This run uses the ASAP7 PDK with modified .lib files. The gates' delay, capacitance and power values were changed, so the results differ from those of the original ASAP7. The other PDK files (.lef, .gds, wire RC) are unchanged.

--- config.mk ---
export PLATFORM = asap7
export DESIGN_NAME = priority_decoder_seq
export DESIGN_NICKNAME = d
export VERILOG_FILES = /design/src/rtl/priority_decoder_seq.sv
export SDC_FILE = /design/constraint.sdc
export NUM_CORES = 1
export LEC_CHECK = 0
export BC_NLDM_LIB_FILES = /design/modified/asap7sc7p5t_AO_RVT_FF_nldm_211120.lib /design/modified/asap7sc7p5t_INVBUF_RVT_FF_nldm_220122.lib /design/modified/asap7sc7p5t_OA_RVT_FF_nldm_211120.lib /design/modified/asap7sc7p5t_SIMPLE_RVT_FF_nldm_211120.lib /design/modified/asap7sc7p5t_SEQ_RVT_FF_nldm_220123.lib
export BUFFER_PORTS_ARGS = -buffer_cell BUFx3_ASAP7_75t_R
export CAP_MARGIN = 20
export CORE_MARGIN = 2
export CORE_UTILIZATION = 55
export CORNER = BC
export DETAILED_ROUTE_END_ITERATION = 12
export PLACE_DENSITY = 0.85
export SYNTH_ARGS = -nofsm -noshare
export SYNTH_HDL_FRONTEND = slang
export SYNTH_SLANG_ARGS = --single-unit
--- constraint.sdc ---
# times in ps, capacitances in fF
create_clock -name clk -period 240 [get_ports clk]
set_input_delay 48 -clock clk [delete_from_list [all_inputs] [get_ports clk]]
set_output_delay 48 -clock clk [all_outputs]
set_load 5 [all_outputs]
--- src/rtl/priority_decoder_seq.sv ---
// -----------------------------------------------------------------------------
// priority_decoder_seq
//
// Turns the 8-bit code stream of the 16-input priority encoder back into a
// 16-line one-hot bus. Codes are queued in a small FIFO. Each queued code is
// replayed on onehot_out for HOLD_CYCLES clock cycles, and the next queued
// code follows with no gap cycle. Typical uses are loopback self-test of the
// encoder path and driving LEDs or strobes from encoded events.
//
// Handshake (code_valid / code_ready):
//   A code is transferred on a rising clk edge where code_valid and code_ready
//   are both high. code_ready is high whenever the FIFO is not full, and it
//   does not depend on a pop in the same cycle. While code_ready is low the
//   source must keep code_valid and code_in stable. Codes that are not
//   recognised still complete the handshake, but they are dropped and they
//   set err_sticky.
//
// Code classes:
//   8'h00..8'h0F : index n, replayed as 16'h1 << n
//   NONE_CODE    : "nothing active", replayed as 16'h0000 with out_active=1
//   anything else: dropped, sets err_sticky
//
// Ports:
//   clk         in   rising-edge clock
//   rst_n       in   asynchronous active-low reset
//   code_in     in   [7:0] encoded priority code
//   code_valid  in   code_in is valid this cycle
//   code_ready  out  a code can be accepted this cycle (FIFO not full)
//   onehot_out  out  [15:0] registered decoded pattern
//   out_active  out  a code (including NONE_CODE) is being held
//   busy        out  out_active or FIFO not empty
//   fill        out  FIFO occupancy, 0..DEPTH
//   err_sticky  out  an unrecognised code arrived since the last clear
//   err_clr     in   synchronous clear of err_sticky (a new error wins)
// -----------------------------------------------------------------------------
module priority_decoder_seq #(
  parameter int unsigned DEPTH       = 4,      // power of two, >= 2
  parameter int unsigned HOLD_CYCLES = 4,      // >= 1
  parameter logic [7:0]  NONE_CODE   = 8'hF0
) (
  input  logic                         clk,
  input  logic                         rst_n,
  input  logic [7:0]                   code_in,
  input  logic                         code_valid,
  output logic                         code_ready,
  output logic [15:0]                  onehot_out,
  output logic                         out_active,
  output logic                         busy,
  output logic [$clog2(DEPTH+1)-1:0]   fill,
  output logic                         err_sticky,
  input  logic                         err_clr
);

  // ---------------------------------------------------------------------------
  // Local sizing
  // ---------------------------------------------------------------------------
  localparam int unsigned PTR_W  = (DEPTH > 1) ? $clog2(DEPTH) : 1;
  localparam int unsigned FILL_W = $clog2(DEPTH + 1);
  // A one-cycle hold still needs a one-bit counter so the datapath stays legal.
  localparam int unsigned CNT_W  = (HOLD_CYCLES > 1) ? $clog2(HOLD_CYCLES) : 1;

  localparam logic [CNT_W-1:0]  HOLD_RELOAD = CNT_W'(HOLD_CYCLES - 1);
  localparam logic [FILL_W-1:0] FILL_FULL   = FILL_W'(DEPTH);
  localparam logic [FILL_W-1:0] FILL_EMPTY  = '0;

  // FIFO entries are stored pre-classified: bit 4 marks NONE_CODE, and bits
  // 3:0 hold the index. Unrecognised codes never reach the FIFO.
  localparam int unsigned ENTRY_W = 5;

  typedef enum logic {
    IDLE = 1'b0,
    HOLD = 1'b1
  } state_e;

  // ---------------------------------------------------------------------------
  // State
  // ---------------------------------------------------------------------------
  logic [ENTRY_W-1:0] mem_q [DEPTH];

  logic [PTR_W-1:0]   wr_ptr_q,  wr_ptr_d;
  logic [PTR_W-1:0]   rd_ptr_q,  rd_ptr_d;
  logic [FILL_W-1:0]  fill_q,    fill_d;
  logic               err_q,     err_d;

  state_e             state_q,   state_d;
  logic [CNT_W-1:0]   cnt_q,     cnt_d;
  logic [15:0]        onehot_q,  onehot_d;
  logic               active_q,  active_d;

  // ---------------------------------------------------------------------------
  // Input classification and handshake
  // ---------------------------------------------------------------------------
  logic               accept;
  logic               code_is_none;
  logic               code_is_idx;
  logic               push;
  logic               err_set;
  logic               pop;
  logic               fifo_empty;
  logic [ENTRY_W-1:0] push_entry;
  logic [ENTRY_W-1:0] head_entry;

  always_comb begin
    fifo_empty   = (fill_q == FILL_EMPTY);
    code_ready   = (fill_q != FILL_FULL);
    accept       = code_valid & code_ready;
    // NONE_CODE is checked first so that a NONE_CODE value that happens to
    // fall in 0..15 still decodes to all zeros.
    code_is_none = (code_in == NONE_CODE);
    code_is_idx  = (code_in[7:4] == 4'h0) & ~code_is_none;
    push         = accept & (code_is_none | code_is_idx);
    err_set      = accept & ~(code_is_none | code_is_idx);
    push_entry   = {code_is_none, code_in[3:0]};
    head_entry   = mem_q[rd_ptr_q];
  end

  // Map a stored entry onto the 16-line bus.
  function automatic logic [15:0] decode_entry(input logic [ENTRY_W-1:0] e);
    logic [15:0] pat;
    pat = 16'h0000;
    if (!e[4]) begin
      pat = 16'h0001 << e[3:0];
    end
    return pat;
  endfunction

  // ---------------------------------------------------------------------------
  // Replay FSM next-state logic
  //
  // IDLE waits for a queued entry. HOLD keeps the pattern for HOLD_CYCLES
  // cycles. On the last cycle of a hold, the next entry is loaded at once if
  // one is queued, so back-to-back patterns have no zero gap between them.
  // The pop decision looks only at the registered fill. A code pushed in the
  // same cycle is therefore popped one edge later, and there is no bypass.
  // ---------------------------------------------------------------------------
  always_comb begin
    state_d  = state_q;
    cnt_d    = cnt_q;
    onehot_d = onehot_q;
    active_d = active_q;
    pop      = 1'b0;

    unique case (state_q)
      IDLE: begin
        if (!fifo_empty) begin
          pop      = 1'b1;
          onehot_d = decode_entry(head_entry);
          cnt_d    = HOLD_RELOAD;
          active_d = 1'b1;
          state_d  = HOLD;
        end
      end

      HOLD: begin
        if (cnt_q != '0) begin
          cnt_d = cnt_q - 1'b1;
        end else if (!fifo_empty) begin
          pop      = 1'b1;
          onehot_d = decode_entry(head_entry);
          cnt_d    = HOLD_RELOAD;
          active_d = 1'b1;
        end else begin
          onehot_d = 16'h0000;
          active_d = 1'b0;
          cnt_d    = '0;
          state_d  = IDLE;
        end
      end

      default: begin
        onehot_d = 16'h0000;
        active_d = 1'b0;
        cnt_d    = '0;
        state_d  = IDLE;
      end
    endcase
  end

  // ---------------------------------------------------------------------------
  // FIFO pointer / occupancy and error flag next-state logic
  // ---------------------------------------------------------------------------
  always_comb begin
    wr_ptr_d = wr_ptr_q;
    rd_ptr_d = rd_ptr_q;
    fill_d   = fill_q;

    // DEPTH is a power of two, so the pointers wrap naturally.
    if (push) begin
      wr_ptr_d = wr_ptr_q + 1'b1;
    end
    if (pop) begin
      rd_ptr_d = rd_ptr_q + 1'b1;
    end

    // A push only happens when the FIFO is not full, and a pop only happens
    // when it is not empty, so fill stays within 0..DEPTH.
    unique case ({push, pop})
      2'b10:   fill_d = fill_q + 1'b1;
      2'b01:   fill_d = fill_q - 1'b1;
      default: fill_d = fill_q;
    endcase

    // A new error in the same cycle as err_clr keeps the flag set.
    if (err_set) begin
      err_d = 1'b1;
    end else if (err_clr) begin
      err_d = 1'b0;
    end else begin
      err_d = err_q;
    end
  end

  // ---------------------------------------------------------------------------
  // Registers
  // ---------------------------------------------------------------------------
  // FIFO storage is not reset. Reset clears the pointers and fill, so stale
  // contents can never be read.
  always_ff @(posedge clk) begin
    if (push) begin
      mem_q[wr_ptr_q] <= push_entry;
    end
  end

  always_ff @(posedge clk or negedge rst_n) begin
    if (!rst_n) begin
      wr_ptr_q <= '0;
      rd_ptr_q <= '0;
      fill_q   <= '0;
      err_q    <= 1'b0;
    end else begin
      wr_ptr_q <= wr_ptr_d;
      rd_ptr_q <= rd_ptr_d;
      fill_q   <= fill_d;
      err_q    <= err_d;
    end
  end

  // Replay FSM with its registered outputs.
  always_ff @(posedge clk or negedge rst_n) begin
    if (!rst_n) begin
      state_q  <= IDLE;
      cnt_q    <= '0;
      onehot_q <= 16'h0000;
      active_q <= 1'b0;
    end else begin
      state_q  <= state_d;
      cnt_q    <= cnt_d;
      onehot_q <= onehot_d;
      active_q <= active_d;
    end
  end

  // ---------------------------------------------------------------------------
  // Outputs
  // ---------------------------------------------------------------------------
  assign onehot_out = onehot_q;
  assign out_active = active_q;
  assign busy       = active_q | ~fifo_empty;
  assign fill       = fill_q;
  assign err_sticky = err_q;

endmodule

--- asap7_excerpts/config.mk ---
# Some lines of asap7/config.mk
# The design's config.mk overrides what is set with ?=.
export DONT_USE_CELLS          = *x1p*_ASAP7* *xp*_ASAP7*
export DONT_USE_CELLS          += SDF* ICG*
export MIN_ROUTING_LAYER       ?= M2
export MIN_CLK_ROUTING_LAYER   ?= M4
export MAX_ROUTING_LAYER       ?= M7
--- asap7_excerpts/tech.lef ---
# Some lines of asap7/lef/asap7_tech_1x_201209.lef
LAYER M1
  TYPE ROUTING ;
  DIRECTION VERTICAL ;
  PITCH 0.036 ;
  WIDTH 0.018 ;
END M1
LAYER M2
  TYPE ROUTING ;
  DIRECTION HORIZONTAL ;
  WIDTH 0.018 ;
  PITCH 0.045 0.036 ;
END M2
LAYER M3
  TYPE ROUTING ;
  DIRECTION VERTICAL ;
  PITCH 0.036 ;
  WIDTH 0.018 ;
END M3
LAYER M4
  TYPE ROUTING ;
  DIRECTION HORIZONTAL ;
  PITCH 0.048 ;
  WIDTH 0.024 ;
END M4
LAYER M5
  TYPE ROUTING ;
  DIRECTION VERTICAL ;
  PITCH 0.048 ;
  WIDTH 0.024 ;
END M5
LAYER M6
  TYPE ROUTING ;
  DIRECTION HORIZONTAL ;
  PITCH 0.064 ;
  WIDTH 0.032 ;
END M6
LAYER M7
  TYPE ROUTING ;
  DIRECTION VERTICAL ;
  PITCH 0.064 ;
  WIDTH 0.032 ;
  TYPE ROUTING ;
  DIRECTION VERTICAL ;
END M7
# Some lines of asap7/lef/asap7sc7p5t_28_R_1x_220121a.lef
SITE asap7sc7p5t
  CLASS CORE ;
  SIZE 0.054 BY 0.270 ;
END asap7sc7p5t
--- asap7_excerpts/setRC.tcl ---
# Some lines of asap7/setRC.tcl
# Resistance in kohm and capacitance in fF, per um of wire. Final timing uses extracted values instead.
set_layer_rc -layer M2 -resistance 4.62311E-02 -capacitance 1.84542E-01
set_layer_rc -layer M3 -resistance 3.63251E-02 -capacitance 1.53955E-01
set_layer_rc -layer M4 -resistance 2.03083E-02 -capacitance 1.89434E-01
set_layer_rc -layer M5 -resistance 1.93005E-02 -capacitance 1.71593E-01
set_layer_rc -layer M6 -resistance 1.18619E-02 -capacitance 1.76146E-01
set_layer_rc -layer M7 -resistance 1.25311E-02 -capacitance 1.47030E-01
set_wire_rc -signal -resistance 3.23151E-02 -capacitance 1.73323E-01
set_wire_rc -clock -resistance 5.13971E-02 -capacitance 1.44549E-01
--- asap7_excerpts/modified/cells.lib ---
/* modified .lib: these are not the original PDK's values */
/* Excerpt of the modified library that the flow read. Cells: for some kinds of gate, the type with
   the most instances after synthesis of the first run. Some cells of the worst setup path after
   synthesis of the first run are included. Some of that path's arcs have their delay table, with
   only the index points near the path's slews and loads. Where several tables fit an arc's edges,
   the slowest sets its delay; tables that set no delay on this path are left out. The other tables
   are samples, cut to their first index points. Units and nominal conditions, the same in each
   file, are given once. Other cells, attributes and tables are omitted. */
/* /design/modified/asap7sc7p5t_AO_RVT_FF_nldm_211120.lib (modified) */
library (asap7sc7p5t_AO_RVT_FF_nldm_211120) {
  delay_model : table_lookup;
  capacitive_load_unit (1,ff);
  leakage_power_unit : "1pW";
  time_unit : "1ps";
  voltage_unit : "1V";
  input_threshold_pct_fall : 50;
  input_threshold_pct_rise : 50;
  nom_voltage : 0.77;
  output_threshold_pct_fall : 50;
  output_threshold_pct_rise : 50;
  slew_lower_threshold_pct_fall : 10;
  slew_lower_threshold_pct_rise : 10;
  slew_upper_threshold_pct_fall : 90;
  slew_upper_threshold_pct_rise : 90;
  lu_table_template (delay_template_7x7_x1) {
    variable_1 : input_net_transition;
    variable_2 : total_output_net_capacitance;
  }
  power_lut_template (power_template_7x7_x1) {
    variable_1 : input_transition_time;
    variable_2 : total_output_net_capacitance;
  }
  cell (AO21x1_ASAP7_75t_R) {
    area : 0.08748;
    leakage_power () {
      value : 93.4972;
    }
    pin (Y) {
      direction : output;
      function : "(A1 * A2) + (B)";
      internal_power () {
        related_pin : "B";
        when : "(!A1 * !A2)";
        rise_power (power_template_7x7_x1) {
          index_1 ("5, 10");
          index_2 ("0.72, 1.44, 2.88");
          values ( \
            "0.213003, 0.223023, 0.231714", \
            "0.202775, 0.211021, 0.220015" \
          );
        }
      }
    }
    pin (A1) {
      direction : input;
      capacitance : 0.607608;
      rise_capacitance : 0.607608;
      fall_capacitance : 0.599365;
    }
    pin (A2) {
      direction : input;
      capacitance : 0.62149;
      rise_capacitance : 0.62149;
      fall_capacitance : 0.621321;
    }
    pin (B) {
      direction : input;
      capacitance : 0.621774;
      rise_capacitance : 0.614282;
      fall_capacitance : 0.621774;
    }
  }
  cell (AO32x2_ASAP7_75t_R) {
    area : 0.13122;
    pin (Y) {
      direction : output;
      function : "(A1 * A2 * A3) + (B1 * B2)";
      timing () {
        related_pin : "A1";
        timing_sense : positive_unate;
        timing_type : combinational;
        when : "(A2 * A3 * !B1 * !B2)";
        cell_rise (delay_template_7x7_x1) {
          index_1 ("10, 20");
          index_2 ("1.44, 2.88");
          values ( \
            "24.634, 27.8943", \
            "27.8924, 31.1418" \
          );
        }
      }
    }
    pin (A1) {
      direction : input;
      capacitance : 0.550684;
      rise_capacitance : 0.546168;
      fall_capacitance : 0.550684;
    }
    pin (A2) {
      direction : input;
      capacitance : 0.460153;
      rise_capacitance : 0.460153;
      fall_capacitance : 0.457191;
    }
    pin (A3) {
      direction : input;
      capacitance : 0.506871;
      rise_capacitance : 0.506871;
      fall_capacitance : 0.503323;
    }
    pin (B1) {
      direction : input;
      capacitance : 0.477612;
      rise_capacitance : 0.477612;
      fall_capacitance : 0.477457;
    }
    pin (B2) {
      direction : input;
      capacitance : 0.434758;
      rise_capacitance : 0.434758;
      fall_capacitance : 0.430081;
    }
  }
}
/* /design/modified/asap7sc7p5t_INVBUF_RVT_FF_nldm_220122.lib (modified) */
library (asap7sc7p5t_INVBUF_RVT_FF_nldm_211120) {
  lu_table_template (delay_template_7x7_x1) {
    variable_1 : input_net_transition;
    variable_2 : total_output_net_capacitance;
  }
  power_lut_template (power_template_7x7_x1) {
    variable_1 : input_transition_time;
    variable_2 : total_output_net_capacitance;
  }
  cell (BUFx6f_ASAP7_75t_R) {
    area : 0.1458;
    leakage_power () {
      value : 417.488;
    }
    pin (Y) {
      direction : output;
      function : "A";
      timing () {
        related_pin : "A";
        timing_sense : positive_unate;
        timing_type : combinational;
        cell_rise (delay_template_7x7_x1) {
          index_1 ("20, 40");
          index_2 ("5.76, 11.52");
          values ( \
            "21.0801, 24.7066", \
            "25.4463, 29.1637" \
          );
        }
      }
    }
    pin (A) {
      direction : input;
      capacitance : 1.42648;
      rise_capacitance : 1.42648;
      fall_capacitance : 1.42269;
    }
  }
  cell (INVx1_ASAP7_75t_R) {
    area : 0.04374;
    leakage_power () {
      value : 40.1179;
    }
    pin (Y) {
      direction : output;
      function : "!A";
      internal_power () {
        related_pin : "A";
        rise_power (power_template_7x7_x1) {
          index_1 ("5, 10");
          index_2 ("0.72, 1.44");
          values ( \
            "0.237293, 0.24439", \
            "0.228473, 0.232744" \
          );
        }
      }
    }
    pin (A) {
      direction : input;
      capacitance : 0.676879;
      rise_capacitance : 0.676841;
      fall_capacitance : 0.676879;
    }
  }
  cell (INVx4_ASAP7_75t_R) {
    area : 0.08748;
    pin (Y) {
      direction : output;
      function : "!A";
      timing () {
        related_pin : "A";
        timing_sense : negative_unate;
        timing_type : combinational;
        cell_rise (delay_template_7x7_x1) {
          index_1 ("20, 40");
          index_2 ("2.88, 5.76");
          values ( \
            "11.3793, 15.4485", \
            "15.08, 20.4558" \
          );
        }
      }
    }
    pin (A) {
      direction : input;
      capacitance : 2.56737;
      rise_capacitance : 2.56737;
      fall_capacitance : 2.56371;
    }
  }
}
/* /design/modified/asap7sc7p5t_OA_RVT_FF_nldm_211120.lib (modified) */
library (asap7sc7p5t_OA_RVT_FF_nldm_211120) {
  lu_table_template (delay_template_7x7_x1) {
    variable_1 : input_net_transition;
    variable_2 : total_output_net_capacitance;
  }
  cell (OA211x2_ASAP7_75t_R) {
    area : 0.11664;
    leakage_power () {
      value : 102.179;
    }
    pin (Y) {
      direction : output;
      function : "(A1 * B * C) + (A2 * B * C)";
      timing () {
        related_pin : "A1";
        timing_sense : positive_unate;
        timing_type : combinational;
        cell_rise (delay_template_7x7_x1) {
          index_1 ("5, 10");
          index_2 ("1.44, 2.88, 5.76");
          values ( \
            "21.4885, 24.6903, 29.9784", \
            "23.0644, 26.1599, 31.4735" \
          );
        }
      }
    }
    pin (A1) {
      direction : input;
      capacitance : 0.562813;
      rise_capacitance : 0.558105;
      fall_capacitance : 0.562813;
    }
    pin (A2) {
      direction : input;
      capacitance : 0.593236;
      rise_capacitance : 0.59287;
      fall_capacitance : 0.593236;
    }
    pin (B) {
      direction : input;
      capacitance : 0.454498;
      rise_capacitance : 0.454498;
      fall_capacitance : 0.447503;
    }
    pin (C) {
      direction : input;
      capacitance : 0.465151;
      rise_capacitance : 0.465151;
      fall_capacitance : 0.456708;
    }
  }
}
/* /design/modified/asap7sc7p5t_SIMPLE_RVT_FF_nldm_211120.lib (modified) */
library (asap7sc7p5t_SIMPLE_RVT_FF_nldm_250407) {
  lu_table_template (delay_template_7x7) {
    variable_1 : input_net_transition;
    variable_2 : total_output_net_capacitance;
  }
  cell (AND4x1_ASAP7_75t_R) {
    area : 0.10206;
    cell_leakage_power : 55.9811;
    leakage_power () {
      value : 55.9811;
    }
    pin (Y) {
      direction : output;
      function : "(A * B * C * D)";
    }
    pin (A) {
      direction : input;
      capacitance : 0.795684;
      rise_capacitance : 0.794229;
      fall_capacitance : 0.795684;
    }
    pin (B) {
      direction : input;
      capacitance : 0.742769;
      rise_capacitance : 0.742769;
      fall_capacitance : 0.730012;
    }
    pin (C) {
      direction : input;
      capacitance : 0.740654;
      rise_capacitance : 0.740654;
      fall_capacitance : 0.726765;
    }
    pin (D) {
      direction : input;
      capacitance : 0.762368;
      rise_capacitance : 0.762368;
      fall_capacitance : 0.747596;
    }
  }
  cell (AND5x2_ASAP7_75t_R) {
    area : 0.2916;
    pin (Y) {
      direction : output;
      function : "(A * B * C * D * E)";
      timing () {
        related_pin : "B";
        timing_sense : positive_unate;
        timing_type : combinational;
        cell_rise (delay_template_7x7) {
          index_1 ("5, 10, 20");
          index_2 ("5.76, 11.52");
          values ( \
            "29.6546, 38.0144", \
            "30.6614, 39.0017", \
            "32.5744, 40.9164" \
          );
        }
      }
    }
    pin (A) {
      direction : input;
      capacitance : 1.31482;
      rise_capacitance : 1.31077;
      fall_capacitance : 1.31482;
    }
    pin (B) {
      direction : input;
      capacitance : 1.25671;
      rise_capacitance : 1.25671;
      fall_capacitance : 1.21918;
    }
    pin (C) {
      direction : input;
      capacitance : 1.29517;
      rise_capacitance : 1.29517;
      fall_capacitance : 1.25732;
    }
    pin (D) {
      direction : input;
      capacitance : 1.25488;
      rise_capacitance : 1.25488;
      fall_capacitance : 1.21272;
    }
    pin (E) {
      direction : input;
      capacitance : 1.2407;
      rise_capacitance : 1.2407;
      fall_capacitance : 1.1985;
    }
  }
  cell (NAND2x1_ASAP7_75t_R) {
    area : 0.08748;
    cell_leakage_power : 101.502;
    leakage_power () {
      value : 101.502;
    }
    pin (Y) {
      direction : output;
      function : "(!A) + (!B)";
      timing () {
        related_pin : "A";
        timing_sense : negative_unate;
        timing_type : combinational;
        cell_rise (delay_template_7x7) {
          index_1 ("5, 10");
          index_2 ("0.72, 1.44, 2.88");
          values ( \
            "10.0814, 12.6844, 17.7441", \
            "12.2122, 14.8307, 19.9248" \
          );
        }
      }
    }
    pin (A) {
      direction : input;
      capacitance : 1.06819;
      rise_capacitance : 1.06819;
      fall_capacitance : 1.03486;
    }
    pin (B) {
      direction : input;
      capacitance : 1.06974;
      rise_capacitance : 1.06815;
      fall_capacitance : 1.06974;
    }
  }
  cell (NOR2x1_ASAP7_75t_R) {
    area : 0.08748;
    cell_leakage_power : 41.7443;
    leakage_power () {
      value : 41.7443;
    }
    pin (Y) {
      direction : output;
      function : "(!A * !B)";
      timing () {
        related_pin : "A";
        timing_sense : negative_unate;
        timing_type : combinational;
        cell_rise (delay_template_7x7) {
          index_1 ("5, 10");
          index_2 ("0.72, 1.44, 2.88");
          values ( \
            "7.55087, 9.65316, 13.765", \
            "8.90717, 11.0766, 15.2089" \
          );
        }
      }
    }
    pin (A) {
      direction : input;
      capacitance : 1.29643;
      rise_capacitance : 1.25277;
      fall_capacitance : 1.29643;
    }
    pin (B) {
      direction : input;
      capacitance : 1.31399;
      rise_capacitance : 1.31399;
      fall_capacitance : 1.31165;
    }
  }
  cell (OR4x1_ASAP7_75t_R) {
    area : 0.10206;
    cell_leakage_power : 62.144;
    leakage_power () {
      value : 62.144;
    }
    pin (Y) {
      direction : output;
      function : "(A) + (B) + (C) + (D)";
      timing () {
        related_pin : "A";
        timing_sense : positive_unate;
        timing_type : combinational;
        cell_rise (delay_template_7x7) {
          index_1 ("5, 10");
          index_2 ("0.72, 1.44");
          values ( \
            "10.0691, 12.1481", \
            "11.5078, 13.5893" \
          );
        }
      }
    }
    pin (A) {
      direction : input;
      capacitance : 0.65693;
      rise_capacitance : 0.65693;
      fall_capacitance : 0.65538;
    }
    pin (B) {
      direction : input;
      capacitance : 0.613645;
      rise_capacitance : 0.602144;
      fall_capacitance : 0.613645;
    }
    pin (C) {
      direction : input;
      capacitance : 0.612334;
      rise_capacitance : 0.599666;
      fall_capacitance : 0.612334;
    }
    pin (D) {
      direction : input;
      capacitance : 0.630443;
      rise_capacitance : 0.61667;
      fall_capacitance : 0.630443;
    }
  }
  cell (TIEHIx1_ASAP7_75t_R) {
    area : 0.04374;
    cell_leakage_power : 0.648635;
    leakage_power () {
      value : 0.648635;
    }
    pin (H) {
      direction : output;
      function : "1";
    }
  }
  cell (XNOR2x2_ASAP7_75t_R) {
    area : 0.16038;
    cell_leakage_power : 134.298;
    leakage_power () {
      value : 134.298;
    }
    pin (Y) {
      direction : output;
      function : "(A * B) + (!A * !B)";
      timing () {
        related_pin : "A";
        timing_sense : non_unate;
        timing_type : combinational;
        cell_rise (delay_template_7x7) {
          index_1 ("5, 10");
          index_2 ("1.44, 2.88");
          values ( \
            "23.4309, 25.9931", \
            "24.7365, 27.3048" \
          );
        }
      }
    }
    pin (A) {
      direction : input;
      capacitance : 1.48267;
      rise_capacitance : 1.47389;
      fall_capacitance : 1.48267;
    }
    pin (B) {
      direction : input;
      capacitance : 1.38965;
      rise_capacitance : 1.38965;
      fall_capacitance : 1.25796;
    }
  }
}
/* /design/modified/asap7sc7p5t_SEQ_RVT_FF_nldm_220123.lib (modified) */
library (asap7sc7p5t_SEQ_RVT_FF_nldm_220123) {
  lu_table_template (delay_template_7x7) {
    variable_1 : input_net_transition;
    variable_2 : total_output_net_capacitance;
  }
  power_lut_template (passive_power_template_7x1) {
    variable_1 : input_transition_time;
  }
  cell (DFFASRHQNx1_ASAP7_75t_R) {
    area : 0.37908;
    leakage_power () {
      value : 238.339;
    }
    pin (QN) {
      direction : output;
      function : "IQN";
      timing () {
        related_pin : "CLK";
        timing_sense : non_unate;
        timing_type : rising_edge;
        cell_fall (delay_template_7x7) {
          index_1 ("5, 10");
          index_2 ("2.88, 5.76, 11.52");
          values ( \
            "45.8215, 55.2621, 70.4872", \
            "47.3286, 56.7664, 71.9909" \
          );
        }
      }
    }
    pin (CLK) {
      direction : input;
      capacitance : 0.593719;
      rise_capacitance : 0.593719;
      fall_capacitance : 0.59349;
      internal_power () {
        when : "(!D * !RESETN * !SETN * !QN)";
        rise_power (passive_power_template_7x1) {
          index_1 ("5, 10");
          values ( \
            "0.505095, 0.497787" \
          );
        }
      }
    }
    pin (D) {
      direction : input;
      capacitance : 0.735646;
      rise_capacitance : 0.735646;
      fall_capacitance : 0.732203;
    }
    pin (RESETN) {
      direction : input;
      capacitance : 0.947433;
      rise_capacitance : 0.947433;
      fall_capacitance : 0.944358;
    }
    pin (SETN) {
      direction : input;
      capacitance : 1.37406;
      rise_capacitance : 1.37129;
      fall_capacitance : 1.37406;
    }
    ff (IQN,IQNN) {
      clear : "!SETN";
      clocked_on : "CLK";
      next_state : "!D";
      preset : "!RESETN";
    }
  }
}
The following results are with the modified .lib, not the original.
# ---- Yosys cells after proc, flatten, opt, wreduce, memory -nomap -nowiden
# Memory sizes are Yosys's and may differ from the RTL's.
# Cells that the tools add are included.
dict set report word_totals {
  wordCells 59
  latchBits 0
  memories 1
  in_bits 12
  mem_bits_rw 20
  out_inout_bits 23
  regBits 28
  romBits 0
}
# memory words word_bits read_ports rd_ports_with_merged_regs write_ports line
set mem_list {}
lappend mem_list {mem_q 4 5 1 0 1 78} ;# logic [ENTRY_W-1:0] mem_q [DEPTH];
dict set report op_classes {
  muxes 22
  n_addsub 5
  n_mul 0
  bitwise 10
  shifts 1
  div 0
  order_cmp 0
  n_eq_ne 6
  reduce_logical 6
}
# op count
set op_table {}
lappend op_table {{two-way mux 16 bit} 4}
lappend op_table {{one-hot mux 16 bit (2 select lines)} 1}
lappend op_table {{<< shifter 1 x 4 -> 16 bit (first input constant)} 1}
lappend op_table {{two-way mux 1 bit} 9}
lappend op_table {{== test 8 bit (second input constant)} 1}
lappend op_table {{two-way mux 2 bit} 3}
lappend op_table {{one-hot mux 1 bit (2 select lines)} 3}
lappend op_table {{one-hot mux 3 bit (2 select lines)} 1}
lappend op_table {{nonzero test 2 bit} 3}
lappend op_table {{adder 2 x 1 -> 2 bit (second input constant)} 2}
lappend op_table {{AND 1 bit} 4}
lappend op_table {{zero test 4 bit} 1}
lappend op_table {{inequality test 2 bit (second input constant)} 2}
lappend op_table {{inverter 1 bit} 4}
lappend op_table {{one-hot mux 2 bit (2 select lines)} 1}
lappend op_table {{adder 3 x 1 -> 3 bit (second input constant)} 1}
lappend op_table {{zero test 3 bit} 1}
lappend op_table {{inequality test 3 bit (second input constant)} 1}
lappend op_table {{subtractor 3 x 1 -> 3 bit (second input constant)} 1}
lappend op_table {{== test 2 x 1 -> 1 bit (second input constant)} 1}
lappend op_table {{== test 2 bit (second input constant)} 1}
lappend op_table {{OR 1 bit} 2}
lappend op_table {{AND reduction 2 bit} 1}
lappend op_table {{subtractor 2 x 1 -> 2 bit (second input constant)} 1}

# ---- Depth between registers and ports, before layout
# Gate-level depths: netlist of the first run.
dict set report depth {
  ltp_word 7
  depth_mapped 6
  ltp_nobuf 4
}

# ---- Worst setup path after synthesis of the first run
# OpenSTA, ideal clock, no wires.
dict set report synth_timing {
  path_type {reg2reg}
  from {register rd_ptr_q[0]}
  to {register onehot_q[10] (netlist: onehot_out[10])}
  n_path_buf 1
  required_ps 225.3
  t_arrival_ps 180.0
  path_slack_ps 45.3
  period_less_slack_ps 194.7
  path_stages_with_launch 6
  setup_ps 14.7
  cell_sequence {DFFASRHQNx1 INVx4 BUFx6f AO211x2 AND5x2 AO32x2}
}
dict set report synth_between {
  elab_chain_cells 6
  word_cells_on_any_way 7
  classes_between {1 x shift; 5 x mux; 1 x memory}
}
# item line
set synth_rtl {}
lappend synth_rtl {{from (decl)} 81} ;# logic [PTR_W-1:0] rd_ptr_q, rd_ptr_d;
lappend synth_rtl {{from (signal assigned)} 232} ;# rd_ptr_q <= rd_ptr_d;
lappend synth_rtl {{memory (4 x 5 bit) *} --}
lappend synth_rtl {{<< shifter 1 x 4 -> 16 bit} 122} ;# pat = 16'h0001 << e[3:0];
lappend synth_rtl {{two-way mux 16 bit *} 121} ;# if (!e[4]) begin
lappend synth_rtl {{two-way mux 16 bit} 157} ;# end else if (!fifo_empty) begin
lappend synth_rtl {{two-way mux 16 bit} 155} ;# if (cnt_q != '0) begin
lappend synth_rtl {{one-hot mux 16 bit (2 select lines) *} 143} ;# unique case (state_q)
lappend synth_rtl {{to (signal assigned)} 248} ;# onehot_q <= onehot_d;
lappend synth_rtl {{to (decl)} 87} ;# logic [15:0] onehot_q, onehot_d;
# Mark *: on every way between the ends. The rest lies on a longest branch, timed or not. The select of a mux whose other input is x is not followed.
# A chain may end at the register's enable or synchronous reset.

# ---- Final worst setup path of the first run
dict set report layout_timing {
  from {register fill_q[0] (netlist: fill[0])}
  to {output busy}
}
dict set report layout_between {
  elab_chain_cells 3
}
# item line
set layout_rtl {}
lappend layout_rtl {{from (decl)} 82} ;# logic [FILL_W-1:0] fill_q, fill_d;
lappend layout_rtl {{from (signal assigned)} 233} ;# fill_q <= fill_d;
lappend layout_rtl {{zero test 3 bit} 104} ;# fifo_empty = (fill_q == FILL_EMPTY);
lappend layout_rtl {{inverter 1 bit} 258} ;# assign busy = active_q | ~fifo_empty;
lappend layout_rtl {{OR 1 bit} 258}
lappend layout_rtl {{to (decl)} 48} ;# output logic busy,
# No other way between the ends.

# ---- Cells and area after synthesis of the first run, for the excerpt's cell types
# cell count area_um2
set synth_cell_usage {}
lappend synth_cell_usage {INVx1 45 1.968}
lappend synth_cell_usage {DFFASRHQNx1 28 10.614}
lappend synth_cell_usage {AO21x1 25 2.187}
lappend synth_cell_usage {AND4x1 19 1.939}
lappend synth_cell_usage {AO32x2 7 0.919}
lappend synth_cell_usage {OR4x1 7 0.714}
lappend synth_cell_usage {NAND2x1 7 0.612}
lappend synth_cell_usage {BUFx6f 6 0.875}
lappend synth_cell_usage {NOR2x1 6 0.525}
lappend synth_cell_usage {XNOR2x2 5 0.802}
lappend synth_cell_usage {OA211x2 2 0.233}
lappend synth_cell_usage {AND5x2 1 0.292}
lappend synth_cell_usage {INVx4 1 0.087}
lappend synth_cell_usage {TIEHIx1 1 0.044}
lappend synth_cell_usage {{other types (23)} 102 16.111}
lappend synth_cell_usage {{all cells} 262 37.923}

# ---- Cell delays on the worst setup path before layout of the first run
# OpenSTA, ideal clock, no wires.
dict set report synth_path_start {
  path_type {reg2reg}
  launch_clock_arrival_ps 0.0
}
# cell arc edges in_slew_ps output_load_fF cell_delay_ps
set synth_path_arcs {}
lappend synth_path_arcs {DFFASRHQNx1 {CLK to QN} {rise to fall} 0.0 5.38 52.5}
lappend synth_path_arcs {INVx4 {A to Y} {fall to rise} 37.9 5.10 18.7}
lappend synth_path_arcs {BUFx6f {A to Y} {rise to rise} 22.8 9.33 23.9}
lappend synth_path_arcs {AO211x2 {A1 to Y} {rise to rise} 16.2 2.56 29.3}
lappend synth_path_arcs {AND5x2 {B to Y} {rise to rise} 14.6 4.33 29.5}
lappend synth_path_arcs {AO32x2 {A1 to Y} {rise to rise} 19.1 0.74 26.0}
dict set report synth_capture {
  t_arrival_ps 180.0
  required_ps 225.3
  path_slack_ps 45.3
}

The following results are with the modified .lib, not the original.
==> metrics, run 1 <==
CTS tree=built; diode count=0; number of port buffers=34; pwr dens=44900 nW/um^2; Std-Cell Rows=30; Filler cells=334; Max clock buf depth=2; Worst setup SP type=flip-flop; RSZ-0062 raised after global routing=true; Worst Path Buf+Inv=1; FF/Latch Area=16.4 um^2; asr flop ratio synth=0.583; vias in the first global route=2275; critical path class=reg -> out; Worst R2R Path Depth=5; YS warnings=1; Rel. slew slack=0.719; full die area=151 um^2; Max VDD drop=0.00923 V; largest cells by area after synthesis=DFFASRHQNx1 (28%), DFFHQNx1 (15%), AO211x2 (6.2%); clk slew on worst S/H paths=42 ps; sequential share of power=0.383; Sink Count=48; critical path capture point type=output pin; TritonRoute pass-1 iters=4; RR Startpoint=rd_ptr_q[0]; Hold WC Path Type=in -> reg; GP Congestion=0.538; Synth cell types=37; post-route ant nets=0; Core ar.=66.5 um^2; Mapped Area=37.9 um^2; synthesized flop and latch total=48; CP max stage delay=60 ps; Die Width=12.3 um; Mapped Cells=262; Avg Cell Area, Syn=0.145 um^2; largest net degree at the start of global routing=29; Die Span Y=12.3 um; Post-synth top flop=DFFASRHQNx1; Vias/cell=6.58; gr ovfl total=0; final wirelength=638 um; Tcrit/Tclk final=0.983; outcome=finished clean; reg2reg end=onehot_out[10]; Critical Path Start=fill[0]; Final Max Slew Viols=0; overall global routing resource usage=0.0512; CTS buffer count=5; Seq/Total Area, Yosys=0.434; Worst path depth=3; final setup fails=0; Final Hold Vio Count=0; worst skew pair latency=54 ps; residual DRC count=0; Final Skew=5.43 ps; clock network power share=0.099; CTS root buf=BUFx2; hpwl dp=511 um; Pint=0.00131 W; share of layout cells above drive strength 1=0.313; Post-DP Area=42.6 um^2; setup ws final=4.05 ps; CP Max Fanout=8; placement-stage worst setup slack=26.3 ps; wire length of the first global-routing pass=1030 um; nets=337; reg2reg setup slack=26 ps; post-route cell area=44.1 um^2; worst-path cell chain=AND3x4, NAND2x1, BUFx3; most frequent cells in the layout=INVx1 (45), BUFx3 (39), DFFASRHQNx1 (28), TIEHIx1 (28), AO21x1 (25); top cell type's share of synthesized area=0.280; total of max-cap violations=0; Worst Path Arrival=188 ps; Initial Util=0.570; WL per Instance=1.65 um; iteration-0 DRC count of the detailed router=88; commonest non-fill, non-tap cell in the layout=INVx1; Sw Share=0.341; Area Growth Syn to Fin=16.3%; crit path capture=busy; switching power=0.000676 W; Total Power=0.00198 W; biggest area consumer among synthesized cells=DFFASRHQNx1; H-tree lvl count=2; footprint of the multi-input gates=17.8 um^2; Comb power frac=0.518; fmax=4240 MHz; Required @ worst endpoint=192 ps; Tmin final=236 ps; final setup TNS=0 ps; worst-margin pin slew=90.1 ps; vias post-DR=2541; # IOs=35; crit-path leading delay family=flip-flops; Leak Pwr=28.3 nW; CP max-delay cell=DFFASRHQNx1
[Yosys cell counts, types with 2 or more instances]
cell / instances
INVx1: 45
AOI22x1: 3
XNOR2x2: 5
OA211x2: 2
DFFASRHQNx1: 28
AO32x1: 10
OR4x1: 7
AO211x2: 10
OA21x2: 2
AND4x1: 19
BUFx6f: 6
AO21x1: 25
AND2x2: 14
AO32x2: 7
AOI211x1: 5
NOR2x1: 6
AND3x1: 11
BUFx2: 4
AOI21x1: 4
AND2x4: 2
OR3x1: 3
DFFHQNx1: 20
NAND2x1: 7
BUFx3: 4
[power by group through the flow]
| stage | clock network, W | registers [W] | logic [W] |
|---|---|---|---|
| floorplan | 0 | 0.000735 | 0.000961 |
| global route | 0.000205 | 0.000768 | 0.00106 |
| global placement | 0 | 0.000779 | 0.000984 |
| detailed placement | 0 | 0.000781 | 0.000993 |
| CTS | 0.000198 | 0.000758 | 0.00101 |
| finish | 0.000196 | 0.000760 | 0.00103 |
[worst min path at each step]
| stage | startpoint | endpoint | depth (start not counted) |
|---|---|---|---|
| 4_1_cts | rst_n | out_active | 1 |
| 3_5_place_dp | err_sticky | err_sticky | 1 |
| 2_1_floorplan | rst_n | cnt_q[0] | 0 |
| 5_1_grt | err_clr | err_sticky | 3 |
| 6_report | err_clr | err_sticky | 3 |
| 3_3_place_gp | err_sticky | err_sticky | 1 |
[cells by family (layout without fill, tap and decap cells)]
group / after synthesis / after routing / synth area share
AO/OA/AOI/OAI: 72 / 72 / 0.251
AND/OR/NAND/NOR: 72 / 72 / 0.186
buffers and inverters: 62 / 99 / 0.0977
flip-flops: 48 / 48 / 0.434
XOR/XNOR: 7 / 7 / 0.0300
other: 1 / 28 / 0.00115
[through the flow]
stage	hold slack (ps)	cells	utilization
6_report	11.4	386	0.664
5_1_grt	9.28	386	0.664
4_1_cts	3.06	383	0.657
3_5_place_dp	41.0	372	0.640
3_3_place_gp	39.3	372	0.640
2_1_floorplan	31.4	289	-
[worst min-delay path: cells and delay by family]
kind / cells / cell delay [ps]
buf+inv: 2 / 27
compound gates: 1 / 7
[state kept, by name, summed over array words and instances, names as in the netlist]
signal and cells:
wr_ptr_q 2, onehot_out 16, fill 3, cnt_q 2, err_sticky 1, rd_ptr_q 2
mem_q 20, out_active 1, state_q 1
[layer usage]
metal  vias to the layer above  GRT usage  routed length, um
M1                        1019          -                  -
M2                        1363      0.111                250
M3                         146      0.103                312
M4                          13     0.0235                 68
M5                           0     0.0100                  7
M6                           0          0                  0
M7                           -          0                  0
[area by class of cell]
class | count | share of cell area
clock buffer | 8 | 0.0185
tap | 60 | 0.0397
multi-input combinational | 151 | 0.404
inverter | 48 | 0.0496
sequential | 48 | 0.373
tie | 28 | 0.0278
timing repair buffer | 43 | 0.0872
[timing repair]
item	in CTS	in global routing
setup buffers	2	2
endpoints found under the hold margin	1	1
endpoints found under the setup margin	1	2
hold buffers	1	1
gates resized for setup	1	2
No activity file was read; power rests on OpenSTA's default activity.
==> run 2, diff against run 1 <==
Settings changed: ABC_AREA from default to 1, PLACE_DENSITY 0.85 to 0.86.
The following results are with the modified .lib, not the original.
==> run 2 against run 1 <==
Core utilization increased by 0.94 points; clock-buffer cell count down 1; via count decreased by 12%; largest cell class is now sequential cells; highest routed layer unchanged.
==> metrics, run 2 <==
outcome=finished clean; YS warnings=1 (unchanged); Seq/Total Area, Yosys=0.463 (+0.0290); Simple-Gate Fraction of Synth Area=0.224 (+0.0375); Largest Register=mem_q; Worst setup SP type=flip-flop; Post-synth top flop=DFFASRHQNx1; H-tree lvl count=2 (unchanged); Final Max Slew Viols=0 (unchanged); Hold WC Path Type=in -> reg; synthesized flop and latch total=48 (unchanged); # IOs=35 (unchanged); Mapped Area=35.5 um^2 (-6.3%); residual DRC count=0 (unchanged); final wirelength=562 um (-12%); iteration-0 DRC count of the detailed router=56 (-36%); gr ovfl total=0 (unchanged); WL per Instance=1.51 um (-8.8%); overall global routing resource usage=0.0485 (-0.00265); CTS buffer count=5 (unchanged); Sink Count=48 (unchanged); Required @ worst endpoint=284 ps (+92 ps); Final Hold Vio Count=0 (unchanged); share of layout cells above drive strength 1=0.330 (+0.0173); top-count cell post-synth=NAND2x1; commonest non-fill, non-tap cell in the layout=BUFx3; Tcrit/Tclk final=0.960 (-0.0230); Initial Util=0.572 (+0.00149); most frequent cells in the layout=BUFx3 (39), NAND2x1 (37), INVx1 (30); vias in the first global route=2052 (-9.8%); hold path start=err_clr; Adder-Cell Fraction of Synth Area=0 (unchanged); CTS tree=built; XOR/XNOR Fraction of Synth Area=0.0316 (+0.00159); nets=326 (-3.3%); GP Congestion=0.550 (+2.2%); pwr dens=47700 nW/um^2 (+6.2%); Area Growth Syn to Fin=17.7%; Worst Path Arrival=274 ps (+86 ps); Final Skew=5.82 ps (+0.387 ps); Core ar.=62.2 um^2 (-6.5%); Worst R2R Path Depth=6 (+1); Std-Cell Rows=29 (-3.3%); RSZ-0062 raised after global routing=false; hold depth=3 (unchanged); Avg Cell Area, Syn=0.144 um^2 (-0.17%); CP max-delay cell=DFFASRHQNx1; critical path class=reg -> reg; worst-path cell chain=AND2x4, NAND2x2, NAND2x2, OR4x1, NAND2x1, OA21x2; critical path's most frequent cell=NAND2x2; post-route ant nets=0 (unchanged); Vias/cell=5.96 (-9.4%); full die area=145 um^2 (-4.2%); hpwl dp=448 um (-12%); Tmin final=230 ps (-5.51 ps); CTS root buf=BUFx2; Die Width=12.0 um (-2.1%); Die Span Y=12.0 um (-2.1%); Synth cell types=30 (-19%); Post-DP Area=40.9 um^2 (-4.0%); synth cell count leaders=NAND2x1 (37), INVx1 (30), DFFASRHQNx1 (28), NOR2x1 (25); diode count=0 (unchanged); critical path capture point type=flip-flop; total of max-cap violations=0 (unchanged); Worst Hold Endpoint=err_sticky; RR Startpoint=fill[1]; largest cells by area after synthesis=DFFASRHQNx1 (30%), DFFHQNx1 (16%), NAND2x1 (9.1%); top cell type's share of synthesized area=0.299 (+0.0187); max reg flops=20 (unchanged); Compound-Gate Fraction of Synth Area=0.205 (-0.0464); worst-margin pin slew=93.3 ps (+3.27 ps); worst skew pair latency=54 ps (about the same); CP max stage delay=60 ps (about the same); largest net degree at the start of global routing=29 (unchanged); biggest area consumer among synthesized cells=DFFASRHQNx1; vias post-DR=2224 (-12%); clk slew on worst S/H paths=42 ps (about the same); Max VDD drop=0.00946 V (+2.5%); final setup fails=0 (unchanged); reg2reg setup slack=10 ps (-16 ps); wire length of the first global-routing pass=949 um (-8.2%); reg2reg end=mem_q[1][4]; final setup TNS=0 ps (unchanged); Leak Pwr=27.1 nW (-4.2%); Max clock buf depth=2 (unchanged); TritonRoute pass-1 iters=2 (-2); main combinational cell family by area after synthesis=simple AND/OR/NAND/NOR gates; Mapped Cells=246 (-6.1%); Rel. slew slack=0.708 (-0.0102); fmax=4340 MHz (+2.4%); post-route cell area=41.8 um^2 (-5.2%); asr flop ratio synth=0.583 (unchanged); number of port buffers=34 (unchanged); CP Max Fanout=11 (+3)
==> run 2: cell types whose count changed in the layout (fill, tap and decap cells not counted), sizes merged, moves of 13 or more <==
cell / previous run / this run
AO21: 25 / 5
NOR2: 7 / 25
OA21: 2 / 20
OAI21: 0 / 13
AO32: 17 / 0
AND4: 19 / 1
OAI22: 1 / 19
NAND2: 7 / 40
==> run 2: timing repair <==
action / CTS / global route
setup buffers: 0 / 1
setup endpoints to repair: 0 / 1
hold buffers: 1 / 1
endpoints found under the hold margin: 1 / 6
resized for setup: 0 / 1
==> run 2: cell type report <==
| cell class | instances | area [um^2] |
|---|---|---|
| clock buffer | 7 | 0.598 |
| fill | 337 | 20.3 |
| tie | 28 | 1.22 |
| multi-input combinational | 154 | 16.4 |
| sequential | 48 | 16.4 |
| timing repair buffer | 42 | 3.70 |
| clock inverter | 1 | 0.102 |
| inverter | 35 | 1.69 |
| tap | 58 | 1.69 |
==> run 2: worst max-delay path, delay by kind of cell, from the launching register on <==
kind            cells  cell delay (ps)
simple gates        5              136
flops               1               60
compound gates      1               20
==> run 2: cells by family after synthesis <==
logic type / count (synthesis)
flip-flops: 48
AO/OA/AOI/OAI: 61
AND/OR/NAND/NOR: 86
other: 1
buffers and inverters: 43
XOR/XNOR: 7
==> run 2: through the flow <==
stage | utilization | power [W] | hold WS [ps] | setup slack, ps | std cells
global placement | 0.658 | 0.00183 | 39.8 | 10.0 | 362
detailed placement | 0.658 | 0.00183 | 40.0 | 4.29 | 362
finish | 0.673 | 0.00200 | 11.2 | 9.57 | 373
global route | 0.673 | 0.00206 | 7.59 | 3.37 | 373
CTS | 0.670 | 0.00200 | 1.46 | 3.83 | 371
floorplan | - | 0.00168 | 31.4 | 13.3 | 273
==> run 2: how the worst max path moves through the flow <==
stage                from           to  slack (ps)  cells after the start
6_report          fill[1]  mem_q[1][4]          10                      6
4_1_cts           fill[2]         busy           4                      3
5_1_grt           fill[1]  mem_q[1][4]           3                      6
3_5_place_dp   code_in[0]  mem_q[1][4]           4                      7
2_1_floorplan     fill[2]  mem_q[1][0]          13                      7
3_3_place_gp   code_in[0]  mem_q[1][1]          10                      7
==> run 2: per-layer routing <==
metal,share of wire,vias up,routed length (um),global-route usage
M7,0,-,0,0
M6,0,0,0,0
M5,0.028,0,16,0.0127
M4,0.084,23,47,0.0189
M3,0.47,104,264,0.0945
M2,0.42,1201,234,0.110
M1,-,896,-,-
==> run 2: power breakdown <==
group / internal (W) / leakage, nW / switching, W
clock network: 0.0000662 / 0.744 / 0.000108
registers: 0.000665 / 7.11 / 0.000101
logic: 0.000516 / 19.2 / 0.000540
total: 0.00125 / 27.1 / 0.000749
